### src/rtl/mux_seq_pkg.sv
// Shared state type and channel-order constants for mux_sel_sequencer.
// Define MUX_SEQ_MSB_FIRST_EN to sweep channels 11 -> 00 instead of 00 -> 11.
package mux_seq_pkg;

    localparam int NUM_CH = 4;
    localparam int SEL_W  = 2;

    typedef enum logic [1:0] {
        IDLE  = 2'd0,
        SHIFT = 2'd1,
        DONE  = 2'd2
    } state_e;

`ifdef MUX_SEQ_MSB_FIRST_EN
    localparam logic [SEL_W-1:0] FIRST_CH = 2'b11;
    localparam logic [SEL_W-1:0] LAST_CH  = 2'b00;

    function automatic logic [SEL_W-1:0] next_ch(input logic [SEL_W-1:0] ch);
        return ch - SEL_W'(1);
    endfunction
`else
    localparam logic [SEL_W-1:0] FIRST_CH = 2'b00;
    localparam logic [SEL_W-1:0] LAST_CH  = 2'b11;

    function automatic logic [SEL_W-1:0] next_ch(input logic [SEL_W-1:0] ch);
        return ch + SEL_W'(1);
    endfunction
`endif

endpackage

### src/rtl/mux_seq_bitsel.sv
// Combinational 4:1 bit selector: o_bit = i_word[i_sel].
module mux_seq_bitsel
    import mux_seq_pkg::*;
(
    input  logic [NUM_CH-1:0] i_word,
    input  logic [SEL_W-1:0]  i_sel,
    output logic              o_bit
);

    assign o_bit = i_word[i_sel];

endmodule

### src/rtl/mux_sel_sequencer.sv
// Captures a 4-bit word and sweeps a 2-bit mux select across its channels.
// Channel order follows MUX_SEQ_MSB_FIRST_EN (see mux_seq_pkg).
module mux_sel_sequencer
    import mux_seq_pkg::*;
(
    input  logic              clk,
    input  logic              rst,
    input  logic              start,
    input  logic [NUM_CH-1:0] din,
    input  logic              step,
    output logic              ready,
    output logic              busy,
    output logic [NUM_CH-1:0] word,
    output logic [SEL_W-1:0]  sel,
    output logic              qbit,
    output logic              valid,
    output logic              last,
    output logic              done
);

    state_e              r_state;
    state_e              w_state_nxt;
    logic [NUM_CH-1:0]   r_word;
    logic [NUM_CH-1:0]   w_word_nxt;
    logic [SEL_W-1:0]    r_sel;
    logic [SEL_W-1:0]    w_sel_nxt;
    logic                r_qbit;
    logic                w_bit;

    always_ff @(posedge clk) begin
        // NOTE: sequential state uses <= so every register samples pre-edge values.
        if (rst) r_state <= IDLE;
        else     r_state <= w_state_nxt;
    end

    always_comb begin
        // NOTE: every output of this block gets a default first, so no latch is inferred.
        w_state_nxt = r_state;
        w_word_nxt  = r_word;
        w_sel_nxt   = r_sel;
        ready       = 1'b0;
        busy        = 1'b0;
        valid       = 1'b0;
        last        = 1'b0;
        done        = 1'b0;
        case (r_state)
            IDLE: begin
                ready = 1'b1;
                if (start) begin
                    w_state_nxt = SHIFT;
                    w_word_nxt  = din;
                    w_sel_nxt   = FIRST_CH;
                end
            end
            SHIFT: begin
                busy  = 1'b1;
                valid = 1'b1;
                last  = (r_sel == LAST_CH);
                if (step) begin
                    if (r_sel == LAST_CH) w_state_nxt = DONE;
                    else                  w_sel_nxt   = next_ch(r_sel);
                end
            end
            DONE: begin
                done        = 1'b1;
                w_state_nxt = IDLE;
            end
            default: w_state_nxt = IDLE;
        endcase
    end

    // Select on the next-cycle word/sel so qbit lands in the same cycle as sel.
    mux_seq_bitsel u_bitsel (
        .i_word (w_word_nxt),
        .i_sel  (w_sel_nxt),
        .o_bit  (w_bit)
    );

    always_ff @(posedge clk) begin
        if (rst) begin
            r_word <= '0;
            r_sel  <= '0;
            r_qbit <= 1'b0;
        end else begin
            r_word <= w_word_nxt;
            r_sel  <= w_sel_nxt;
            r_qbit <= w_bit;
        end
    end

    assign word = r_word;
    assign sel  = r_sel;
    assign qbit = r_qbit;

endmodule
### config.mk
export PLATFORM = asap7
export DESIGN_NAME = mux_sel_sequencer
export DESIGN_NICKNAME = d
export VERILOG_FILES = /design/src/rtl/mux_seq_pkg.sv /design/src/rtl/mux_seq_bitsel.sv /design/src/rtl/mux_sel_sequencer.sv
export SDC_FILE = /design/constraint.sdc
export NUM_CORES = 1
export LEC_CHECK = 0
export ABC_CLOCK_PERIOD_IN_PS = 308
export BUFFER_PORTS_ARGS = -buffer_cell BUFx2_ASAP7_75t_R
export CAP_MARGIN = 20
export CORE_AREA = 0.8 0.8 4.9 5.1
export CORNER = TC
export CTS_BUF_LIST = BUFx16f_ASAP7_75t_R
export DETAILED_ROUTE_END_ITERATION = 10
export DIE_AREA = 0 0 5.7 5.9
export HOLD_SLACK_MARGIN = 8.0
export PLACE_DENSITY = 0.75
export SLEW_MARGIN = 20
export SYNTH_ARGS = -nofsm -noshare
export SYNTH_HDL_FRONTEND = slang
export SYNTH_SLANG_ARGS = --single-unit
### constraint.sdc
# times in ps, capacitances in fF
create_clock -name clk -period 308 [get_ports clk]
set_input_delay 61.6 -clock clk [delete_from_list [all_inputs] [get_ports clk]]
set_output_delay 61.6 -clock clk [all_outputs]
set_load 2 [all_outputs]
### asap7_excerpts/config.mk
# Some lines of asap7/config.mk
# The design's config.mk overrides what is set with ?=.
export DONT_USE_CELLS          = *x1p*_ASAP7* *xp*_ASAP7*
export DONT_USE_CELLS          += SDF* ICG*
export PLACE_DENSITY ?= 0.60
export MIN_ROUTING_LAYER       ?= M2
export MIN_CLK_ROUTING_LAYER   ?= M4
export MAX_ROUTING_LAYER       ?= M7
### asap7_excerpts/tech.lef
# Some lines of asap7/lef/asap7_tech_1x_201209.lef
LAYER M1
  TYPE ROUTING ;
  DIRECTION VERTICAL ;
  PITCH 0.036 ;
  WIDTH 0.018 ;
END M1
LAYER M2
  TYPE ROUTING ;
  DIRECTION HORIZONTAL ;
  WIDTH 0.018 ;
  PITCH 0.045 0.036 ;
END M2
LAYER M3
  TYPE ROUTING ;
  DIRECTION VERTICAL ;
  PITCH 0.036 ;
  WIDTH 0.018 ;
END M3
LAYER M4
  TYPE ROUTING ;
  DIRECTION HORIZONTAL ;
  PITCH 0.048 ;
  WIDTH 0.024 ;
END M4
LAYER M5
  TYPE ROUTING ;
  DIRECTION VERTICAL ;
  PITCH 0.048 ;
  WIDTH 0.024 ;
END M5
LAYER M6
  TYPE ROUTING ;
  DIRECTION HORIZONTAL ;
  PITCH 0.064 ;
  WIDTH 0.032 ;
END M6
LAYER M7
  TYPE ROUTING ;
  DIRECTION VERTICAL ;
  PITCH 0.064 ;
  WIDTH 0.032 ;
  TYPE ROUTING ;
  DIRECTION VERTICAL ;
END M7
# Some lines of asap7/lef/asap7sc7p5t_28_R_1x_220121a.lef
SITE asap7sc7p5t
  CLASS CORE ;
  SIZE 0.054 BY 0.270 ;
END asap7sc7p5t
### asap7_excerpts/setRC.tcl
# Some lines of asap7/setRC.tcl
# kohm/um and fF/um, for estimates until the routed wires are extracted.
set_layer_rc -layer M2 -resistance 4.62311E-02 -capacitance 1.84542E-01
set_layer_rc -layer M3 -resistance 3.63251E-02 -capacitance 1.53955E-01
set_layer_rc -layer M4 -resistance 2.03083E-02 -capacitance 1.89434E-01
set_layer_rc -layer M5 -resistance 1.93005E-02 -capacitance 1.71593E-01
set_layer_rc -layer M6 -resistance 1.18619E-02 -capacitance 1.76146E-01
set_layer_rc -layer M7 -resistance 1.25311E-02 -capacitance 1.47030E-01
set_wire_rc -signal -resistance 3.23151E-02 -capacitance 1.73323E-01
set_wire_rc -clock -resistance 5.13971E-02 -capacitance 1.44549E-01
### asap7_excerpts/cells.lib
/* Parts of the Liberty data used for synthesis and timing (excerpt, values as in the source).
   Cells: for some kinds of gate, the type with the most instances after synthesis (run 1). It also
   covers part of the worst setup path after synthesis (run 1). Delay tables are given for some arcs
   of that path, cut to the rows and columns near its slews and loads. Where several tables fit an
   arc's edges, the slowest sets its delay; tables that set no delay on this path are left out.
   Further tables are examples, with their first few index points only. Units and nominal
   conditions, the same in each file, are given once. Other cells, attributes and tables are
   omitted. */
/* asap7/lib/NLDM/asap7sc7p5t_AO_RVT_TT_nldm_211120.lib.gz */
library (asap7sc7p5t_AO_RVT_TT_nldm_211120) {
  delay_model : table_lookup;
  capacitive_load_unit (1,ff);
  leakage_power_unit : "1pW";
  time_unit : "1ps";
  voltage_unit : "1V";
  nom_temperature : 25;
  nom_voltage : 0.7;
  operating_conditions (PVT_0P7V_25C) {
    process : 1;
    temperature : 25;
    voltage : 0.7;
  }
  lu_table_template (delay_template_7x7_x1) {
    variable_1 : input_net_transition;
    variable_2 : total_output_net_capacitance;
  }
  cell (AOI21x1_ASAP7_75t_R) {
    area : 0.11664;
    pin (Y) {
      direction : output;
      function : "(!A1 * !B) + (!A2 * !B)";
      timing () {
        related_pin : "B";
        timing_sense : negative_unate;
        timing_type : combinational;
        when : "(A1 * !A2)";
        cell_fall (delay_template_7x7_x1) {
          index_1 ("10, 20");
          index_2 ("1.44, 2.88");
          values ( \
            "10.2108, 13.9394", \
            "13.32, 17.3159" \
          );
        }
      }
    }
    pin (A1) {
      direction : input;
      capacitance : 1.11252;
    }
    pin (A2) {
      direction : input;
      capacitance : 0.963289;
    }
    pin (B) {
      direction : input;
      capacitance : 1.13437;
    }
  }
}
/* asap7/lib/NLDM/asap7sc7p5t_INVBUF_RVT_TT_nldm_220122.lib.gz */
library (asap7sc7p5t_INVBUF_RVT_TT_nldm_211120) {
  lu_table_template (delay_template_7x7_x1) {
    variable_1 : input_net_transition;
    variable_2 : total_output_net_capacitance;
  }
  cell (BUFx6f_ASAP7_75t_R) {
    area : 0.1458;
    pin (Y) {
      direction : output;
      function : "A";
      timing () {
        related_pin : "A";
        timing_sense : positive_unate;
        timing_type : combinational;
        cell_rise (delay_template_7x7_x1) {
          index_1 ("10, 20");
          index_2 ("5.76, 11.52");
          values ( \
            "18.8364, 23.095", \
            "22.1322, 26.3731" \
          );
        }
      }
    }
    pin (A) {
      direction : input;
      capacitance : 1.20287;
    }
  }
  cell (INVx1_ASAP7_75t_R) {
    area : 0.04374;
    leakage_power () {
      value : 51.1588;
    }
    pin (Y) {
      direction : output;
      function : "!A";
    }
    pin (A) {
      direction : input;
      capacitance : 0.619928;
    }
  }
}
/* asap7/lib/NLDM/asap7sc7p5t_OA_RVT_TT_nldm_211120.lib.gz */
library (asap7sc7p5t_OA_RVT_TT_nldm_211120) {
  lu_table_template (delay_template_7x7_x1) {
    variable_1 : input_net_transition;
    variable_2 : total_output_net_capacitance;
  }
  cell (OAI22x1_ASAP7_75t_R) {
    area : 0.1458;
    pin (Y) {
      direction : output;
      function : "(!A1 * !A2) + (!B1 * !B2)";
      timing () {
        related_pin : "B2";
        timing_sense : negative_unate;
        timing_type : combinational;
        when : "(A1 * A2 * !B1)";
        cell_rise (delay_template_7x7_x1) {
          index_1 ("5, 10, 20, 40");
          index_2 ("0.72, 1.44");
          values ( \
            "12.1484, 15.0023", \
            "13.6319, 16.5151", \
            "16.9102, 19.8147", \
            "22.0089, 25.7344" \
          );
        }
      }
    }
    pin (A1) {
      direction : input;
      capacitance : 1.07027;
    }
    pin (A2) {
      direction : input;
      capacitance : 1.2082;
    }
    pin (B1) {
      direction : input;
      capacitance : 0.978748;
    }
    pin (B2) {
      direction : input;
      capacitance : 1.12179;
    }
  }
}
/* asap7/lib/NLDM/asap7sc7p5t_SEQ_RVT_TT_nldm_220123.lib */
library (asap7sc7p5t_SEQ_RVT_TT_nldm_220123) {
  power_lut_template (passive_power_template_7x1) {
    variable_1 : input_transition_time;
  }
  cell (DFFHQNx1_ASAP7_75t_R) {
    area : 0.2916;
    leakage_power () {
      value : 229.737;
    }
    pin (QN) {
      direction : output;
      function : "IQN";
    }
    pin (CLK) {
      direction : input;
      capacitance : 0.474736;
      internal_power () {
        when : "(!D * !QN)";
        fall_power (passive_power_template_7x1) {
          index_1 ("5, 10");
          values ( \
            "0.573837, 0.570405" \
          );
        }
      }
    }
    pin (D) {
      direction : input;
      capacitance : 0.558822;
    }
    ff (IQN,IQNN) {
      clocked_on : "CLK";
      next_state : "!D";
    }
  }
}
/* asap7/lib/NLDM/asap7sc7p5t_SIMPLE_RVT_TT_nldm_211120.lib.gz */
library (asap7sc7p5t_SIMPLE_RVT_TT_nldm_211120) {
  lu_table_template (delay_template_7x7_x1) {
    variable_1 : input_net_transition;
    variable_2 : total_output_net_capacitance;
  }
  cell (AND3x1_ASAP7_75t_R) {
    area : 0.08748;
    pin (Y) {
      direction : output;
      function : "(A * B * C)";
      timing () {
        related_pin : "C";
        timing_sense : positive_unate;
        timing_type : combinational;
        cell_fall (delay_template_7x7_x1) {
          index_1 ("20, 40");
          index_2 ("0.72, 1.44, 2.88");
          values ( \
            "20.4921, 23.1757, 28.1149", \
            "25.9776, 28.7748, 33.8401" \
          );
        }
      }
    }
    pin (A) {
      direction : input;
      capacitance : 0.589755;
    }
    pin (B) {
      direction : input;
      capacitance : 0.553015;
    }
    pin (C) {
      direction : input;
      capacitance : 0.55229;
    }
  }
  cell (NAND2x1_ASAP7_75t_R) {
    area : 0.08748;
    leakage_power () {
      value : 91.2355;
    }
    pin (Y) {
      direction : output;
      function : "(!A) + (!B)";
    }
    pin (A) {
      direction : input;
      capacitance : 0.990183;
    }
    pin (B) {
      direction : input;
      capacitance : 0.990331;
    }
  }
}
# Cells and area after synthesis (run 1), for the excerpt's cell types
[synth_cells_by_type] cell_type="INVx1" n=14 area_um2=0.612
[synth_cells_by_type] cell_type="DFFHQNx1" n=9 area_um2=2.624
[synth_cells_by_type] cell_type="NAND2x1" n=8 area_um2=0.700
[synth_cells_by_type] cell_type="AND3x1" n=4 area_um2=0.350
[synth_cells_by_type] cell_type="BUFx6f" n=1 area_um2=0.146
[synth_cells_by_type] cell_type="OAI22x1" n=1 area_um2=0.146
[synth_cells_by_type] cell_type="AOI21x1" n=1 area_um2=0.117
[synth_cells_by_type] cell_type="types not in the excerpt (14)" n=23 area_um2=2.289
[synth_cells_by_type] cell_type="total" n=61 area_um2=6.984

# Worst setup path after synthesis (run 1), arc by arc
# Ideal clock, no wire load.
[synth_launch] path_kind="register to register" launch_clk_at_ps=0.0
[synth_arcs] cell_type="DFFHQNx1" pins="CLK->QN" edges="rise->rise" in_slew_ps=0.0 load_fF=4.60 arc_delay_ps=65.9
[synth_arcs] cell_type="AND3x1" pins="A->Y" edges="rise->rise" in_slew_ps=51.3 load_fF=1.20 arc_delay_ps=35.4
[synth_arcs] cell_type="BUFx6f" pins="A->Y" edges="rise->rise" in_slew_ps=17.8 load_fF=7.84 arc_delay_ps=22.9
[synth_arcs] cell_type="AOI21x1" pins="B->Y" edges="rise->fall" in_slew_ps=15.9 load_fF=2.61 arc_delay_ps=15.2
[synth_arcs] cell_type="AND3x1" pins="C->Y" edges="fall->fall" in_slew_ps=27.6 load_fF=0.57 arc_delay_ps=22.0
[synth_arcs] cell_type="AO21x1" pins="B->Y" edges="fall->fall" in_slew_ps=7.8 load_fF=1.11 arc_delay_ps=23.2
[synth_arcs] cell_type="OAI22x1" pins="B2->Y" edges="fall->rise" in_slew_ps=12.4 load_fF=0.56 arc_delay_ps=13.8
[synth_capture] arrival_time_ps=198.3 required_time_ps=286.7 slack_ps=88.3

==> out/qor.yml, run 1 <==
avgSynthCellArea_sq_um: 0.1145
p_per_area_nw_per_um2: 14200
wl_per_cell_um: 1.098
cts_root_buf: "BUFx16f"
synth_cell_types: 21
nets: 91
syn_inst: 61
synth_top_cell_area_share_pct: 37.58
maxSlewViolCount: 0
ir_drop_mv: 5.361
startpoint_type: "flop"
hpwl_um: 94
async_reset_ff_share_pct: 0
fin_crit_ps: 265.8
hold_buffers: 0
tritoncts: "built"
placementRows: 15
maxCapViolCount: 0
fill_cells: 92
cp_max_fo: 7
clock_latency_ps: 34
totalWireLength_um: 123
drive_above_1_share_pct: 45.12
period_share_pct: 86.30
gp_congestion: 0.4729
die_area_sq_um: 33.63
dr.pass1.iters: 1
tightest_slew_ps: 88.05
htreeDepth: 1
drcViolationCount: 0
setup_viol_count_final: 0
postPlaceCellArea_sq_um: 9.025
synth-seq-area-share_pct: 37.58
yosys-top-cells-count: "INVx1 (14), DFFHQNx1 (9), NAND2x1 (8)"
synth_area_sq_um: 6.984
start_util_pct: 42.58
required_ps: 246
syn_nets: 69
grt_max_degree: 11
cts_resized: 0
status: "finished, final reports clean"
max-slew-margin-rel_pct: 72.48
clk_path_buf_depth: 2
ys.flop_type: "DFFHQNx1"
power_mw: 0.1424
ant_nets: 0
tns_ps: 0
core_sq_um: 16.40
endpoint_kind: "output port"
synth_area_leaders: "DFFHQNx1 (38%), NAND2x1 (10%), INVx1 (8.8%)"
grtUsageTotal_pct: 4.705
antenna_cells: 0
cts_buffers: 3
num_vias: 570
drt_iter0_markers: 0
rsz0062_at_grt: "no"
arrival_ps: 204
io_buffer_count: 19
cts_setup_buffers: 0
p_leak_nw: 9.110
vias_per_cell: 5.089
ioPinCount: 20
area_delta_synth_final_pct: 43.63
yosys_register_bits: 9
grt_pass1_wl_um: 201
synth.most_common_cell: "INVx1"
clk_pin_slew_ps: 8
clock_sinks: 9
die-width_um: 5.700
die_height_um: 5.900
hold_violations: 0
max_freq_mhz: 3762
grt_pass1_vias: 538
min_path_cells: 2
reg2reg_depth: 5
final.setup_skew_ps: 0.9824
grt_overflow_total: 0
hp-class: "primary input to flop"
crit_type: "flop to output port"
yosysWarnings: 1
yosys.area.top_type: "DFFHQNx1"
final_area_sq_um: 10.03
-- critical path: stages (launching register included) --
cell      delay [ps]
DFFHQNx1          70
INVx1             23
OR4x2             47
INVx1              9
BUFx2             20
-- registers in the layout, indices dropped and copies added (netlist names) --
| signal | cells |
|---|---|
| r_state | 2 |
| sel | 2 |
| qbit | 1 |
| word | 4 |
-- final timing paths --
kind,startpoint,to,slack [ps]
setup / recovery,r_state[1],last,42
hold / removal,rst,word[0],50
setup reg to reg,r_state[1],qbit,56
hold reg to reg,word[0],word[0],71
-- routing by layer --
layer  track usage, %  wire length, um  part of all wire (%)  up-vias
M2              9.405               51                    41      284
M5              3.154                9                   7.3        0
M7                  0                0                     0        -
M3              8.185               52                    42       36
M1                  -                -                     -      236
M6                  0                0                     0        0
M4              2.586                9                   7.3       14
-- cell type report --
| cell class | instances | area [sq um] | share of cell area, % |
|---|---|---|---|
| clock buffer | 3 | 0.9623 | 9.593 |
| tap | 30 | 0.8748 | 8.721 |
| multi-input combinational | 34 | 3.383 | 33.72 |
| clock inverter | 1 | 0.04374 | 0.4360 |
| timing repair buffer | 20 | 1.473 | 14.68 |
| inverter | 15 | 0.6707 | 6.686 |
| sequential | 9 | 2.624 | 26.16 |
-- cells by family after synthesis --
logic type | count (synthesis) | share of synthesized area [%]
buffers and inverters | 18 | 13.99
and+or+nand+nor | 21 | 27.77
AOI/OAI and AO/OA | 13 | 20.67
DFF | 9 | 37.58
-- layout by cell type, fill, tap and decap left out --
cell type | synthesis | layout
INVx2 | 1 | 1
AND2x2 | 3 | 3
BUFx16f | 0 | 3
AND3x1 | 4 | 4
INVx1 | 14 | 15
BUFx2 | 1 | 19
NAND2x1 | 8 | 8
OA21x2 | 4 | 4
NOR2x1 | 2 | 2
OA211x2 | 2 | 2
DFFHQNx1 | 9 | 9
OAI22x1 | 1 | 1
AO221x2 | 1 | 1
OAI21x1 | 1 | 1
OR4x2 | 1 | 1
OR2x2 | 1 | 1
AOI21x1 | 1 | 1
AND5x1 | 1 | 1
AO21x1 | 3 | 3
BUFx3 | 1 | 1
OR5x2 | 1 | 1
-- metrics by stage --
| step | instances | setup slack (ps) | hold WS [ps] | util (%) |
|---|---|---|---|---|
| 3_3_place_gp | 108 | 57.68 | 71.92 | 55.02 |
| 6_report | 112 | 42.19 | 49.53 | 61.16 |
| 4_1_cts | 112 | 43.19 | 49.17 | 61.16 |
| 5_1_grt | 112 | 36.21 | 50.17 | 61.16 |
| 2_1_floorplan | 61 | 88.31 | 58.81 | - |
| 3_5_place_dp | 108 | 52.80 | 70.54 | 55.02 |
-- where the power goes --
group	internal [mW]	total (mW)	switching, mW
sequential	0.0377	0.0389	0.00123
combinational	0.00862	0.0179	0.00927
clock	0.0677	0.0856	0.0179
(Power assumes the default switching activity.)
==> run 2, diff against run 1 <==
--- a/config.mk
+++ b/config.mk
@@ -5,16 +5,18 @@
 export SDC_FILE = /design/constraint.sdc
 export NUM_CORES = 1
 export LEC_CHECK = 0
+export ABC_AREA = 1
 export ABC_CLOCK_PERIOD_IN_PS = 308
 export BUFFER_PORTS_ARGS = -buffer_cell BUFx2_ASAP7_75t_R
 export CAP_MARGIN = 20
-export CORE_AREA = 0.8 0.8 4.9 5.1
+export CORE_MARGIN = 0.75
+export CORE_UTILIZATION = 54
 export CORNER = TC
 export CTS_BUF_LIST = BUFx16f_ASAP7_75t_R
 export DETAILED_ROUTE_END_ITERATION = 10
-export DIE_AREA = 0 0 5.7 5.9
 export HOLD_SLACK_MARGIN = 8.0
-export PLACE_DENSITY = 0.75
+export PLACE_DENSITY = 0.87
+export SETUP_SLACK_MARGIN = 10.0
 export SLEW_MARGIN = 20
 export SYNTH_ARGS = -nofsm -noshare
 export SYNTH_HDL_FRONTEND = slang
==> out/qor.yml, run 2 <==
required_ps: 246
clock_sinks: 9
maxCapViolCount: 0
top_layer_used: "M5"
yosys.area.top_type: "DFFHQNx1"
r2r_end: "qbit"
die_height_um: 5.521
die_area_sq_um: 30.48
tns_ps: 0
clk_path_buf_depth: 2
synth-seq-area-share_pct: 30.05
cp_max_fo: 7
m3_length_um: 67
arrival_ps: 211
synth_top_cell_area_share_pct: 30.05
crit_type: "flop to output port"
cts_buffers: 3
maxSlewViolCount: 0
wl_per_cell_um: 1.140
clk_pin_slew_ps: 8
yosys_register_bits: 9
syn_inst: 74
cts_setup_buffers: 0
largest_reg_flops: 4
p_per_area_nw_per_um2: 13020
core_sq_um: 15.10
drt_iter0_markers: 1
grt_pass1_wl_um: 234
mostFrequentLayoutCells: "BUFx2 (19), INVx1 (11), NOR2x1 (11)"
fin_crit_ps: 272.6
status: "finished, final reports clean"
drive_above_1_share_pct: 36.56
wl_m2_um: 47
io_buffer_count: 19
clock_latency_ps: 34
hpwl_um: 110.4
nets: 102
hp-class: "primary input to flop"
max_freq_mhz: 3669
synth_cell_types: 19
endpoint_kind: "output port"
grtUsageTotal_pct: 6.491
num_vias: 630
setup_viol_count_final: 0
reg2reg_depth: 7
grt_max_degree: 9
fin_ws_ps: 35.45
vias_per_cell: 5.207
tightest_slew_ps: 93.70
critPathLaunch: "r_state[1]"
gp_congestion: 0.4894
yosysWarnings: 1
grt_overflow_total: 0
dr_wl_m4_um: 13
antenna_cells: 0
p_leak_nw: 10.15
totalWireLength_um: 138
tritoncts: "built"
die-width_um: 5.521
drcViolationCount: 0
htreeDepth: 1
hold_violations: 0
area_delta_synth_final_pct: 31.73
ioPinCount: 20
dr.pass1.iters: 2
ant_nets: 0
placementRows: 14
startpoint_type: "flop"
cts_resized: 0
async_reset_ff_share_pct: 0
rrSetupSlack_ps: 60
syn_nets: 82
period_share_pct: 88.49
cts_root_buf: "BUFx16f"
rsz0062_at_grt: "no"
pre_cts_slack_ps: 57.23
yosys-top-cells-count: "NOR2x1 (11), INVx1 (10), NAND2x1 (10)"
synth.most_common_cell: "NOR2x1"
max-slew-margin-rel_pct: 70.72
postPlaceCellArea_sq_um: 10.50
ir_drop_mv: 5.849
final_common_cell: "BUFx2"
synth_area_sq_um: 8.733
endpoint: "last"
power_mw: 0.1498
final.setup_skew_ps: 0.7806
final_area_sq_um: 11.50
start_util_pct: 57.82
grt_pass1_vias: 609
avgSynthCellArea_sq_um: 0.1180
ys.flop_type: "DFFHQNx1"
worstReg2RegStart: "r_state[1]"
hold_buffers: 0
synth_area_leaders: "DFFHQNx1 (30%), NOR2x1 (11%), OAI21x1 (11%)"
## run 2: cell count changes in the layout (fill, tap and decap cells not counted), sizes merged, moves of 3 or more
cell   previous run  this run
AND3              4         1
AOI21             1         6
NAND2             8        12
NOR2              2        15
OA21              4         0
OAI21             1         8
## run 2: per-layer routing
layer  up-vias  global-route usage [%]
M5           0                   3.560
M7           -                       0
M6           0                       0
M1         260                       -
M4          15                   3.120
M3          31                   12.87
M2         324                   12.37
## run 2: logic make-up (layout without fill, tap and decap cells)
kind of cell / after synthesis / count (layout) / share of synthesized area (%)
buffers and inverters: 19 / 38 / 14.86
and+or+nand+nor: 31 / 31 / 35.39
AOI/OAI and AO/OA: 15 / 15 / 19.70
DFF: 9 / 9 / 30.05
## run 2: worst min-delay path by stage
stage          startpoint       to  slack, ps  depth (start not counted)
6_report           din[0]  word[0]         54                          3
5_1_grt            din[2]  word[2]         56                          3
4_1_cts            din[0]  word[0]         54                          3
3_5_place_dp      word[2]  word[2]         70                          3
3_3_place_gp      word[2]  word[2]         71                          3
2_1_floorplan     word[2]  word[2]         67                          3
## run 2: area by class of cell
type / count / area, sq um
inverters: 15 / 0.8602
repair buffers: 19 / 1.385
well taps: 28 / 0.8165
multi-input cells: 46 / 4.811
clock inverters: 1 / 0.04374
clock buffers: 3 / 0.9623
flip-flops and latches: 9 / 2.624
fillers: 86 / 3.601
## run 2: worst max-delay path, cell delays in order (launching register included)
cell and delay (ps):
DFFHQNx1 88, INVx5 14, NOR2x2 22, AND3x1 30
BUFx2 21
## run 2: where the power goes
group	internal, mW	switching, mW	leakage, nW	total (mW)
logic	0.00917	0.0151	6.58	0.0243
clock network	0.0677	0.0176	1.56	0.0853
registers	0.0380	0.00226	2.02	0.0402
total	0.115	0.0349	10.2	0.150
## run 2: per-stage QoR
stage / std cells / util (%) / hold slack, ps
after floorplan: 74 / - / 67.09
after global placement: 117 / 69.50 / 70.87
after detailed placement: 117 / 69.50 / 70.35
after CTS: 121 / 76.16 / 54.35
after global routing: 121 / 76.16 / 56.03
final: 121 / 76.16 / 54.46
==> run 3, diff against run 2 <==
--- a/config.mk
+++ b/config.mk
@@ -6,16 +6,16 @@
 export NUM_CORES = 1
 export LEC_CHECK = 0
 export ABC_AREA = 1
-export ABC_CLOCK_PERIOD_IN_PS = 308
+export ABC_CLOCK_PERIOD_IN_PS = 220
 export BUFFER_PORTS_ARGS = -buffer_cell BUFx2_ASAP7_75t_R
 export CAP_MARGIN = 20
 export CORE_MARGIN = 0.75
-export CORE_UTILIZATION = 54
+export CORE_UTILIZATION = 46
 export CORNER = TC
 export CTS_BUF_LIST = BUFx16f_ASAP7_75t_R
 export DETAILED_ROUTE_END_ITERATION = 10
 export HOLD_SLACK_MARGIN = 8.0
-export PLACE_DENSITY = 0.87
+export PLACE_DENSITY = 0.8
 export SETUP_SLACK_MARGIN = 10.0
 export SLEW_MARGIN = 20
 export SYNTH_ARGS = -nofsm -noshare
==> constraint.sdc (replaced) <==
# times in ps, capacitances in fF
create_clock -name clk -period 220 [get_ports clk]
set_input_delay 44 -clock clk [delete_from_list [all_inputs] [get_ports clk]]
set_output_delay 44 -clock clk [all_outputs]
set_load 2 [all_outputs]
==> out/qor.yml, run 3 (synthesis gave the netlist of run 2 again) <==
fill_cells: 94
grt_pass1_vias: 696
clk_pin_slew_ps: 8
final_common_cell: "BUFx2"
period_share_pct: 99.39
min_path_cells: 3
drcViolationCount: 0
reg2reg_depth: 9
hp-class: "primary input to flop"
totalWireLength_um: 151
maxSlewViolCount: 0
ioPinCount: 20
arrival_ps: 175
placementRows: 15
cts_buffers: 3
io_buffer_count: 19
tightest_slew_ps: 43.28
maxCapViolCount: 0
startpoint_type: "flop"
mostFrequentLayoutCells: "BUFx2 (14), NAND2x1 (10), NOR2x1 (10)"
pre_cts_slack_ps: 7.157
endpoint_kind: "output port"
worstReg2RegStart: "r_state[1]"
dr.pass1.iters: 2
wl_per_cell_um: 1.110
antenna_cells: 0
crit_type: "flop to output port"
cp_max_fo: 4
grt_pass1_wl_um: 269
max_freq_mhz: 4573
core_sq_um: 17.50
required_ps: 176
status: "finished, final reports clean"
rrSetupSlack_ps: 4
setup_viol_count_final: 0
vias_per_cell: 4.809
grt_overflow_total: 0
grt_max_degree: 9
hp-start: "din[0]"
clk_path_buf_depth: 2
drt_iter0_markers: 2
p_leak_nw: 13.75
hold_buffers: 0
tritoncts: "built"
htreeDepth: 1
hpwl_um: 118.9
rsz0062_at_grt: "yes"
gp_congestion: 0.4830
largest_reg_flops: 4
grtUsageTotal_pct: 6.257
ant_nets: 0
start_util_pct: 49.91
cts_root_buf: "BUFx16f"
die_height_um: 5.857
r2r_end: "qbit"
final.setup_skew_ps: 0.7036
area_delta_synth_final_pct: 53.26
die-width_um: 5.857
clock_latency_ps: 35
max-slew-margin-rel_pct: 86.48
fin_crit_ps: 218.7
p_per_area_nw_per_um2: 16570
fin_ws_ps: 1.345
power_mw: 0.2218
die_area_sq_um: 34.30
drive_above_1_share_pct: 48.11
worstHoldEndpoint: "word[0]"
hold_violations: 0
ir_drop_mv: 5.383
clock_sinks: 9
nets: 115
num_vias: 654
## run 3: worst max-delay path, stage by stage, from the launching register on
cell and delay (ps):
DFFHQNx1 51, BUFx6f 23, INVx5 7, NOR2x2 11
AND3x1 26, BUFx3 19
## run 3: what timing repair did
item | 4_1_cts | 5_1_grt
resized for setup | 11 | 5
setup buffers | 8 | 0
setup endpoints to repair | 5 | 8
pin swaps | 3 | 3
hold endpoints to repair | 0 | 0
## run 3: per-layer routing
metal / wire length (um) / vias to the layer above / global-route usage [%]
M2: 59 / 321 / 12.75
M4: 9 / 18 / 2.242
M3: 74 / 29 / 12.10
M5: 8 / 0 / 3.632
M7: 0 / - / 0
M1: - / 286 / -
M6: 0 / 0 / 0
## run 3: cell type report
class                           count  area, sq um  share of cell area (%)
Multi-Input combinational cell     46        4.870                   36.38
Timing Repair Buffer               32        3.091                   23.09
Sequential cell                     9        2.639                   19.72
Clock buffer                        3       0.9623                   7.190
Inverter                           15       0.9040                   6.754
Tap cell                           30       0.8748                   6.536
Clock inverter                      1      0.04374                  0.3268
## run 3: worst max-delay path by stage
stage | start | endpoint | slack (ps) | cells past startpoint
after detailed placement | r_state[0] | qbit | 7 | 7
after global placement | r_state[0] | qbit | 10 | 7
after CTS | r_state[0] | qbit | 2 | 8
final | r_state[1] | last | 1 | 5
after floorplan | r_state[0] | qbit | 5 | 7
after global routing | r_state[1] | last | -3 | 5
## run 3: where the power goes
group / switching (mW) / total, mW / internal [mW]
sequential: 0.00261 / 0.0559 / 0.0533
clock: 0.0259 / 0.121 / 0.0948
combinational: 0.0240 / 0.0452 / 0.0212
total: 0.0525 / 0.222 / 0.169
## run 3: metrics by stage
| step | cells | TNS, ps | utilization (%) | area (sq um) | hold slack, ps |
|---|---|---|---|---|---|
| final | 136 | 0 | 76.50 | 13.38 | 36.35 |
| after global routing | 136 | -5.102 | 76.50 | 13.38 | 37.84 |
| after CTS | 136 | 0 | 75.25 | 13.17 | 36.79 |
| after detailed placement | 124 | 0 | 63.58 | 11.12 | 70.29 |
| after global placement | 124 | 0 | 63.58 | 11.12 | 69.16 |
| after floorplan | 74 | 0 | - | 8.748 | 53.94 |
